===== config.mk =====
export PLATFORM = asap7
export DESIGN_NAME = distance_pwm_scheduler
export DESIGN_NICKNAME = d
export VERILOG_FILES = /design/src/rtl/distance_pwm_scheduler.sv
export SDC_FILE = /design/constraint.sdc
export NUM_CORES = 1
export LEC_CHECK = 0
export BUFFER_PORTS_ARGS = -buffer_cell BUFx2_ASAP7_75t_R
export CAP_MARGIN = 20
export CORE_UTILIZATION = 60
export CORNER = TC
export DETAILED_ROUTE_END_ITERATION = 10
export MAX_ROUTING_LAYER = M5
export PLACE_DENSITY = 0.82
export SYNTH_ARGS = -nofsm -noshare
export SYNTH_HDL_FRONTEND = slang
export SYNTH_SLANG_ARGS = --single-unit

===== constraint.sdc =====
# times in ps, capacitances in fF
create_clock -name clk -period 440 [get_ports clk]
set_input_delay 0 -clock clk [delete_from_list [all_inputs] [get_ports clk]]
set_output_delay 0 -clock clk [all_outputs]
set_load 1 [all_outputs]

===== src/rtl/distance_pwm_scheduler.sv =====
// distance_pwm_scheduler
// Averages windows of distance samples, clamps the average to the PWM top count
// and hands it to the PWM duty input only at a period boundary. The block also
// produces the PWM enable pulse and keeps its own copy of the PWM period counter,
// so it knows where each boundary falls.
module distance_pwm_scheduler #(
  parameter int WIDTH     = 13,
  parameter int MAX_COUNT = 3000,
  parameter int PRESCALE  = 1,
  parameter int LOG2_AVG  = 2
) (
  input  logic             clk,
  input  logic             reset_n,
  input  logic             sample_valid,
  input  logic [WIDTH-1:0] sample_data,
  output logic             sample_ready,
  output logic             enable,
  output logic [WIDTH-1:0] duty_cycle,
  output logic             update_pulse,
  output logic             over_range
);

  localparam int ACC_W       = WIDTH + LOG2_AVG;
  localparam int PER_W       = $clog2(MAX_COUNT + 1);
  localparam int PSC_W       = (PRESCALE > 1) ? $clog2(PRESCALE) : 1;
  localparam int N_W         = LOG2_AVG + 1;
  localparam int NUM_SAMPLES = 1 << LOG2_AVG;

  localparam logic [PSC_W-1:0] PSC_TOP  = PSC_W'(PRESCALE - 1);
  localparam logic [PER_W-1:0] PER_TOP  = PER_W'(MAX_COUNT);
  localparam logic [WIDTH-1:0] DUTY_MAX = WIDTH'(MAX_COUNT);
  localparam logic [N_W-1:0]   N_LAST   = N_W'(NUM_SAMPLES - 1);

  typedef enum logic [0:0] {
    COLLECT = 1'b0,
    PENDING = 1'b1
  } state_t;

  state_t             state_q,        state_d;
  logic [PSC_W-1:0]   presc_cnt_q,    presc_cnt_d;
  logic               enable_q,       enable_d;
  logic [PER_W-1:0]   period_cnt_q,   period_cnt_d;
  logic [ACC_W-1:0]   acc_q,          acc_d;
  logic [N_W-1:0]     n_q,            n_d;
  logic [WIDTH-1:0]   avg_q,          avg_d;
  logic [WIDTH-1:0]   duty_q,         duty_d;
  logic               over_range_q,   over_range_d;
  logic               update_pulse_q, update_pulse_d;

  logic               boundary;
  logic               accept;
  logic [ACC_W-1:0]   acc_sum;

  // Truncating mean of a full window: the sum divided by the window size.
  function automatic logic [WIDTH-1:0] window_avg(input logic [ACC_W-1:0] sum);
    return WIDTH'(sum >> LOG2_AVG);
  endfunction

  // Saturate an average to the PWM top count; larger averages are off scale.
  function automatic logic [WIDTH-1:0] clamp_duty(input logic [WIDTH-1:0] avg);
    return (avg > DUTY_MAX) ? DUTY_MAX : avg;
  endfunction

  assign sample_ready = (state_q == COLLECT);
  assign accept       = sample_valid && sample_ready;
  assign boundary     = enable_q && (period_cnt_q == PER_TOP);
  assign acc_sum      = acc_q + ACC_W'(sample_data);

  assign enable       = enable_q;
  assign duty_cycle   = duty_q;
  assign update_pulse = update_pulse_q;
  assign over_range   = over_range_q;

  // Next-state logic: prescaler, period mirror, sample window and commit.
  always_comb begin
    state_d        = state_q;
    presc_cnt_d    = presc_cnt_q;
    enable_d       = 1'b0;
    period_cnt_d   = period_cnt_q;
    acc_d          = acc_q;
    n_d            = n_q;
    avg_d          = avg_q;
    duty_d         = duty_q;
    over_range_d   = over_range_q;
    update_pulse_d = 1'b0;

    if (presc_cnt_q == '0) begin
      presc_cnt_d = PSC_TOP;
      enable_d    = 1'b1;
    end else begin
      presc_cnt_d = presc_cnt_q - PSC_W'(1);
    end

    if (enable_q) begin
      period_cnt_d = (period_cnt_q == PER_TOP) ? '0 : period_cnt_q + PER_W'(1);
    end

    case (state_q)
      COLLECT: begin
        if (accept) begin
          acc_d = acc_sum;
          n_d   = n_q + N_W'(1);
          if (n_q == N_LAST) begin
            avg_d   = window_avg(acc_sum);
            state_d = PENDING;
          end
        end
      end
      PENDING: begin
        // Commit lands on the same edge the period counter wraps to zero.
        if (boundary) begin
          duty_d         = clamp_duty(avg_q);
          over_range_d   = (avg_q > DUTY_MAX);
          update_pulse_d = 1'b1;
          acc_d          = '0;
          n_d            = '0;
          state_d        = COLLECT;
        end
      end
      default: state_d = COLLECT;
    endcase
  end

  // State register; reset discards any pending average immediately.
  always_ff @(posedge clk or negedge reset_n) begin
    if (!reset_n) begin
      state_q        <= COLLECT;
      presc_cnt_q    <= PSC_TOP;
      enable_q       <= 1'b0;
      period_cnt_q   <= '0;
      acc_q          <= '0;
      n_q            <= '0;
      avg_q          <= '0;
      duty_q         <= '0;
      over_range_q   <= 1'b0;
      update_pulse_q <= 1'b0;
    end else begin
      state_q        <= state_d;
      presc_cnt_q    <= presc_cnt_d;
      enable_q       <= enable_d;
      period_cnt_q   <= period_cnt_d;
      acc_q          <= acc_d;
      n_q            <= n_d;
      avg_q          <= avg_d;
      duty_q         <= duty_d;
      over_range_q   <= over_range_d;
      update_pulse_q <= update_pulse_d;
    end
  end

endmodule


==> impl_metrics.yaml, run 1 <==
critical_path:
  endpoint_kind: "register"
  cp-start-kind: "register"
  critPathKind: "reg2reg"
  arrival_ps: 424
  r2r-start: "enable"
  crit_fanout: 7
  required_ps: 486
  cp-startpoint: "enable"
timing:
  finClkSkew_ps: 7.01
  setup_viol: 0
  drv_slew: 0
  worst_slew_pin_slew_ps: 259
  timing.final.ws_setup_ps: 62.6
  fmax_ghz: 2.65
  finalHoldViolations: 0
  period_needed_ps: 377
  finalCritPeriodShare_pct: 85.8
  tns_ps: 0
  rsz0062_at_grt: "no"
  hold-worst-slack_ps: 4.95
  slew_headroom_pct: 19.1
detailed_routing:
  dr.pass1.iters: 3
  ant_nets: 0
  wl_m4_um: 85
  drt-m2-wl_um: 341
  vias: 3549
  drc: 0
  wirelength_um: 884
  m3WireLength_um: 439
  viasPerCell: 6.55
  drt-initial-drc-count: 123
  wire_per_inst_um: 1.63
synth:
  synth-seq-area-share_pct: 43.6
  synth_cells: 360
  netlist_area_um2: 51.3
  ys_seq_elements: 59
  yosysWarnings: 1
  synthDistinctLibCells: 35
  postSynthAreaPerCell_um2: 0.142
placement:
  hpwl_um: 661
  detailed_place.area_um2: 57.7
  port_buffers: 31
  dpl.cell_count: 510
  pre_cts_slack_ps: 73.0
  gp_congestion: 0.587
floorplanning:
  rows: 33
  die_y_um: 11.2
  coreArea_um2: 81.8
  start_util_pct: 62.7
  die_w_um: 11.2
  io_pins: 33
  dieArea_um2: 126
grt:
  grt_start_max_net_pins: 60
  grt_pass1_vias: 3369
  grt_overflow: 0
  grt_pass1_wl_um: 1510
  track_usage_pct: 11.9
pwr:
  seq_power_share_pct: 35.0
  pwr-share-clk_pct: 15.7
  switching_share_pct: 37.7
  power_mw: 0.758
  vdd_drop_max_mv: 3.05
  p_leak_nw: 41.6
  internal_power_mw: 0.472
  p_comb_share_pct: 49.4
  p_sw_mw: 0.286
  powerDensity_nw_per_um2: 12500
clocking:
  cts_tree: "built"
  clock_latency_ps: 63
  cts_made_buffers: 9
  clockBufferDepth: 2
  clock_sinks: 59
  clk_pin_slew_ps: 34
  root_buffer: "BUFx2"
  cts_htree_levels: 3
  cts_resized: 0
layout:
  mostFrequentLayoutCell: "TIEHIx1"
  fillers: 439
  final_util_pct: 74.0
  area_growth_pct: 18.0
  fin_cells: 542
  drive_gt1_share_pct: 34.0
  design_area_um2: 60.5
  multiInputGateArea_um2: 25.9
  antenna_cells: 0
  regArea_um2: 22.4
  layout_common_cells: "TIEHIx1, DFFASRHQNx1, BUFx2"
  nets: 488
min_path:
  hold_path.startpoint: "sample_data[1]"
  min_path_type: "in2reg"
job:
  maxCapViolations: 0
outcome:
  status: "complete, no violations"
-- sequential cells by signal, indices dropped and copies added, names as in the netlist, 3 cells and up --
register and cells:
avg_q 13, acc_q 15, n_q 3, duty_cycle 12
period_cnt_q 12
-- logic make-up after synthesis --
group / synth area share [%]
AND/OR/NAND/NOR: 19.5
adder cells (fa/ha/maj): 1.68
other: 0.171
buffers and inverters: 5.69
flip-flops: 43.6
AO/OA/AOI/OAI: 18.7
XOR/XNOR: 10.7
-- what timing repair did --
action,CTS,global route
hold endpoints to repair,68,4
hold buffers,13,3
setup buffers,0,0
-- power by group through the flow --
stage | combinational [mW] | clock, mW | sequential [mW]
floorplan | 0.329 | 0 | 0.262
global placement | 0.360 | 0 | 0.266
detailed placement | 0.366 | 0 | 0.270
CTS | 0.371 | 0.119 | 0.265
global route | 0.388 | 0.125 | 0.269
finish | 0.374 | 0.119 | 0.265
-- path summary, 6_finish.rpt --
kind,end,slack [ps],depth (start not counted)
max in group asynchronous,period_cnt_q[8],369,3
hold / removal,acc_q[1],5,5
hold reg to reg,over_range,57,1
setup / recovery,period_cnt_q[11],63,8
min in group asynchronous,acc_q[4],12,3
setup reg to reg,period_cnt_q[11],63,8
-- layout make-up --
| cell class | instances | area share (%) |
|---|---|---|
| Multi-Input combinational cell | 239 | 42.8 |
| Tie cell | 61 | 4.41 |
| Timing Repair Buffer | 51 | 6.24 |
| Sequential cell | 59 | 37.0 |
| Tap cell | 66 | 3.18 |
| Inverter | 50 | 3.61 |
| Clock inverter | 2 | 0.289 |
| Clock buffer | 14 | 2.46 |
-- cell usage after synthesis (all sizes together) --
library cell  number  area [µm²]
AOI21              1       0.117
AO221              3       0.437
TIELO              1      0.0437
AO21              42        3.67
AND2              35        3.12
AOI221             1       0.204
TIEHI              1      0.0437
OA222              1       0.175
NOR3               1       0.160
INV               50        2.19
AO32               4       0.467
AND4               4       0.408
AOI22              2       0.292
MAJ                5       0.656
OA211              9        1.05
OA21               5       0.510
OR5                2       0.233
OR2                6       0.525
DFFASRHQN         59        22.4
BUF               10       0.729
OR4                6       0.612
AO22               4       0.525
NAND2             21        1.90
XNOR2             25        4.02
OAI21             14        1.63
OAI22              1       0.146
AOI211             2       0.350
XOR2               9        1.44
OR3                7       0.612
NOR2              13        1.14
AND3              15        1.31
FA                 1       0.204
-- worst max-delay path: stages (launching register included) --
cell and delay, ps:
DFFASRHQNx1 89, OR4x1 55, OR3x1 45, OR3x1 40, OR2x2 34, OR3x1 36
OR2x2 28, XNOR2x1 14, AND2x4 21
-- routing by layer --
metal  GRT usage (%)  share of wire (%)  vias to the layer above
M1                 -                  -                     1360
M2              21.4                 39                     1960
M3              18.8                 50                      207
M4              2.16                9.6                       22
M5              2.45                1.9                        0
M6                 -                  0                        0
M7                 -                  0                        -
(Power assumes the default switching activity.)
==> run 2: changes to the inputs <==
Settings changed: HOLD_SLACK_MARGIN set to 10.0.
==> run 2 against run 1 <==
- die area unchanged
- first-iteration DRC count down 27%
- non-clock buffer count is 12 higher
- sequential cell count is the same
- clock-buffer cell count unchanged
- critical endpoint unchanged
- largest power group unchanged
==> impl_metrics.yaml, run 2 (synthesis gave the netlist of run 1 again) <==
outcome:
  status: "complete, no violations"
timing:
  finClkSkew_ps: 6.55
  finalCritPeriodShare_pct: 85.5
  rsz0062_at_grt: "no"
  slew_headroom_pct: 45.8
  finalHoldViolations: 0
  worst_slew_pin_slew_ps: 173
  timing.final.ws_setup_ps: 63.9
  setup_viol: 0
  tns_ps: 0
  period_needed_ps: 376
  drv_slew: 0
  fmax_ghz: 2.66
  hold-worst-slack_ps: 13.9
clocking:
  clk_pin_slew_ps: 32
  cts_made_buffers: 9
  clockBufferDepth: 2
  post-cts-setup-buffers: 0
  clock_latency_ps: 63
  clock_sinks: 59
  root_buffer: "BUFx2"
  cts_htree_levels: 3
  cts_tree: "built"
  cts_resized: 0
critical_path:
  r2r_slack_ps: 64
  reg2reg_depth: 8
  arrival_ps: 423
  cp-start-kind: "register"
  required_ps: 487
  crit_family: "simple AND/OR/NAND/NOR gates"
  r2r-start: "enable"
  critPathKind: "reg2reg"
  crit_fanout: 7
  crit_top_cell: "OR3x1"
  cp_slowest_cell: "DFFASRHQNx1"
  critPathCapture: "period_cnt_q[11]"
  r2r_end: "period_cnt_q[11]"
  slowest_delay_ps: 89
  cp.buffers_inverters: 0
  endpoint_kind: "register"
  cp_cell_sequence: "OR4x1 > OR3x1 > OR3x1 > OR2x2 > OR3x1 > OR2x2 > XNOR2x1 > AND2x4"
  path_depth: 8
  cp-startpoint: "enable"
floorplanning:
  die_w_um: 11.2
  coreArea_um2: 81.8
  dieArea_um2: 126
  die_y_um: 11.2
  io_pins: 33
  start_util_pct: 62.7
  rows: 33
layout:
  drive_gt1_share_pct: 35.7
  nets: 500
  largest_reg_flops: 15
  area_growth_pct: 19.7
  antenna_cells: 0
  layout_common_cells: "BUFx2, TIEHIx1, DFFASRHQNx1"
  design_area_um2: 61.4
  final_util_pct: 75.0
  fin_cells: 554
  registers.top_by_ff_count: "acc_q"
  reg_top3: "acc_q: 15 flops, avg_q: 13 flops"
  mostFrequentLayoutCell: "BUFx2"
detailed_routing:
  wl_m4_um: 93
  drc: 0
  viasPerCell: 6.60
  drt-initial-drc-count: 90
  wirelength_um: 909
  drt-m2-wl_um: 346
  wire_per_inst_um: 1.64
  ant_nets: 0
  vias: 3659
  dr.pass1.iters: 3
  m3WireLength_um: 451
placement:
  port_buffers: 31
  detailed_place.area_um2: 57.7
  hpwl_um: 661
  gp_congestion: 0.587
  dpl.cell_count: 510
  pre_cts_slack_ps: 73.0
min_path:
  holdPathStages: 4
  min_path_type: "in2reg"
pwr:
  power_mw: 0.763
  p_leak_nw: 42.5
  seq_power_share_pct: 34.7
  p_sw_mw: 0.288
  switching_share_pct: 37.8
  vdd_drop_max_mv: 3.17
  p_comb_share_pct: 49.8
  internal_power_mw: 0.475
  pwr-share-clk_pct: 15.5
  powerDensity_nw_per_um2: 12400
job:
  maxCapViolations: 0
grt:
  track_usage_pct: 12.2
  grt_overflow: 0
  grt_pass1_vias: 3442
  grt_pass1_wl_um: 1540
  grt_start_max_net_pins: 41
==> run 2: worst register-to-register path, delay by kind of cell (launching register included) <==
kind / cells / stage delay [ps]
AND/OR/NAND/NOR: 7 / 258
flip-flops: 1 / 89
XOR/XNOR: 1 / 14
==> run 2: metal layers <==
metal  global-route usage, %  share of wire [%]
M7                         -                  0
M6                         -                  0
M5                      2.45                1.9
M4                      2.36                 10
M3                      19.2                 50
M2                      21.9                 38
==> run 2: power by group through the flow <==
stage / clock, mW / sequential [mW] / combinational [mW]
detailed placement: 0 / 0.270 / 0.366
global placement: 0 / 0.266 / 0.360
finish: 0.119 / 0.265 / 0.380
CTS: 0.119 / 0.265 / 0.375
global route: 0.125 / 0.269 / 0.393
floorplan: 0 / 0.262 / 0.329
==> run 2: area by class of cell <==
cell class	count	area, µm²
Fill cell	436	20.4
Inverter	50	2.19
Tie cell	61	2.67
Multi-Input combinational cell	239	25.9
Tap cell	66	1.92
Timing Repair Buffer	63	4.65
Sequential cell	59	22.4
Clock inverter	2	0.175
Clock buffer	14	1.49
==> run 2: worst min path at each step <==
stage / startpoint / to / slack [ps]
2_1_floorplan: reset_n / acc_q[0] / -21
3_3_place_gp: sample_valid / acc_q[8] / 35
3_5_place_dp: sample_valid / acc_q[8] / 35
4_1_cts: sample_data[8] / avg_q[6] / 10
5_1_grt: sample_data[3] / acc_q[3] / 10
6_report: sample_data[10] / acc_q[10] / 14
==> run 2: repair_timing <==
| action | in CTS | in global routing |
|---|---|---|
| endpoints found under the setup margin | 0 | 0 |
| hold buffers | 26 | 2 |
| endpoints found under the hold margin | 75 | 2 |
==> run 3: changes to the inputs <==
Settings changed: CELL_PAD_IN_SITES_DETAIL_PLACEMENT set to 0, CELL_PAD_IN_SITES_GLOBAL_PLACEMENT set to 2, CORE_UTILIZATION 60 to 44, PLACE_DENSITY 0.82 to 0.86.
Clock period 440 ps to 435 ps, I/O delays scaled along.
==> run 3 against run 2 <==
- total power down 0.89%
- via count down 5.2%
- non-clock buffer count down 6
- largest cell class unchanged
- critical path depth unchanged
- largest power group unchanged
- routed wire length up 0.88%
==> impl_metrics.yaml, run 3 (synthesis gave the netlist of run 1 again) <==
outcome:
  status: "complete, no violations"
pwr:
  power_mw: 0.756
  vdd_drop_max_mv: 3.43
  powerDensity_nw_per_um2: 12400
  p_leak_nw: 41.8
timing:
  finClkSkew_ps: 4.21
  drv_slew: 0
  finalCritPeriodShare_pct: 85.2
  slew_headroom_pct: 22.4
  setup_viol: 0
  fmax_ghz: 2.70
  tns_ps: 0
  finalHoldViolations: 0
  worst_slew_pin_slew_ps: 248
  rsz0062_at_grt: "no"
  period_needed_ps: 371
floorplanning:
  start_util_pct: 45.3
  rows: 39
  coreArea_um2: 113
  die_y_um: 12.8
  dieArea_um2: 164
  die_w_um: 12.8
  io_pins: 33
detailed_routing:
  wire_per_inst_um: 1.64
  m3WireLength_um: 444
  wirelength_um: 917
  viasPerCell: 6.21
  wl_m4_um: 73
  drt-m2-wl_um: 379
  drt-initial-drc-count: 73
  ant_nets: 0
  drc: 0
  vias: 3467
  dr.pass1.iters: 4
clocking:
  cts_resized: 0
  clock_latency_ps: 61
  clock_sinks: 59
  cts_htree_levels: 3
  clk_pin_slew_ps: 21
  post-cts-setup-buffers: 0
  cts_tree: "built"
  cts_made_buffers: 9
  clockBufferDepth: 2
  root_buffer: "BUFx4"
  ctsHoldBuffers: 22
layout:
  layout_common_cells: "TIEHIx1, DFFASRHQNx1, BUFx2"
  reg_top3: "acc_q: 15 flops, avg_q: 13 flops"
  area_growth_pct: 19.0
  mostFrequentLayoutCell: "TIEHIx1"
  largest_reg_flops: 15
  antenna_cells: 0
  fillers: 643
  nets: 494
  registers.top_by_ff_count: "acc_q"
  drive_gt1_share_pct: 34.6
job:
  maxCapViolations: 0
critical_path:
  critPathKind: "reg2reg"
  arrival_ps: 415
  endpoint_kind: "register"
  cp-start-kind: "register"
  crit_fanout: 7
  reg2reg_depth: 8
  required_ps: 480
placement:
  gp_congestion: 0.582
  port_buffers: 31
  hpwl_um: 674
grt:
  grt_pass1_wl_um: 1510
  grt_overflow: 0
  track_usage_pct: 9.36
  grt_pass1_vias: 3221
  grt_start_max_net_pins: 58
min_path:
  min_path_type: "in2reg"
  holdPathStages: 4
[run 3: final timing paths]
path / slack, ps / end / from
setup / recovery: 64 / period_cnt_q[11] / enable
hold / removal: 14 / avg_q[6] / sample_data[8]
setup reg to reg: 64 / period_cnt_q[11] / enable
hold reg to reg: 58 / over_range / over_range
max in group asynchronous: 317 / acc_q[6] / reset_n
min in group asynchronous: 21 / acc_q[7] / reset_n
[run 3: metrics by stage]
stage | utilization [%] | setup slack [ps] | instances | instance area, µm² | hold slack (ps)
detailed placement | 51.3 | 68.8 | 522 | 58.0 | 35.1
floorplan | - | 83.2 | 419 | 53.9 | -21.2
finish | 53.9 | 64.5 | 558 | 61.0 | 14.1
CTS | 53.9 | 64.0 | 558 | 61.0 | 13.1
global placement | 51.3 | 74.4 | 522 | 58.0 | 35.5
global route | 53.9 | 52.5 | 558 | 61.0 | 12.7
[run 3: area by class of cell]
| cell class | instances | area (µm²) | share of cell area, % |
|---|---|---|---|
| clock buffer | 12 | 1.27 | 2.08 |
| timing repair buffer | 57 | 4.21 | 6.90 |
| sequential | 59 | 22.4 | 36.6 |
| inverter | 50 | 2.19 | 3.58 |
| tie | 61 | 2.67 | 4.37 |
| multi-input combinational | 239 | 25.9 | 42.5 |
| tap | 78 | 2.27 | 3.73 |
| clock inverter | 2 | 0.146 | 0.239 |
[run 3: per-layer routing]
metal,vias up,global-route usage [%],share of wire (%)
M1,1369,-,-
M2,1934,16.9,41
M3,141,13.8,48
M4,23,2.43,8.0
M5,0,2.18,2.1
M6,0,-,0
M7,-,-,0
[run 3: power by group]
part           switching, mW  internal, mW
clock                 0.0570        0.0530
sequential            0.0558         0.212
combinational          0.170         0.209
[run 3: worst max-delay path, cell delays in order (launching register included)]
cell and delay, ps:
DFFASRHQNx1 85, OR4x1 54, OR3x1 44, OR3x1 40, OR2x2 34, OR3x1 35, OR2x2 27, XNOR2x1 13
AND2x4 20
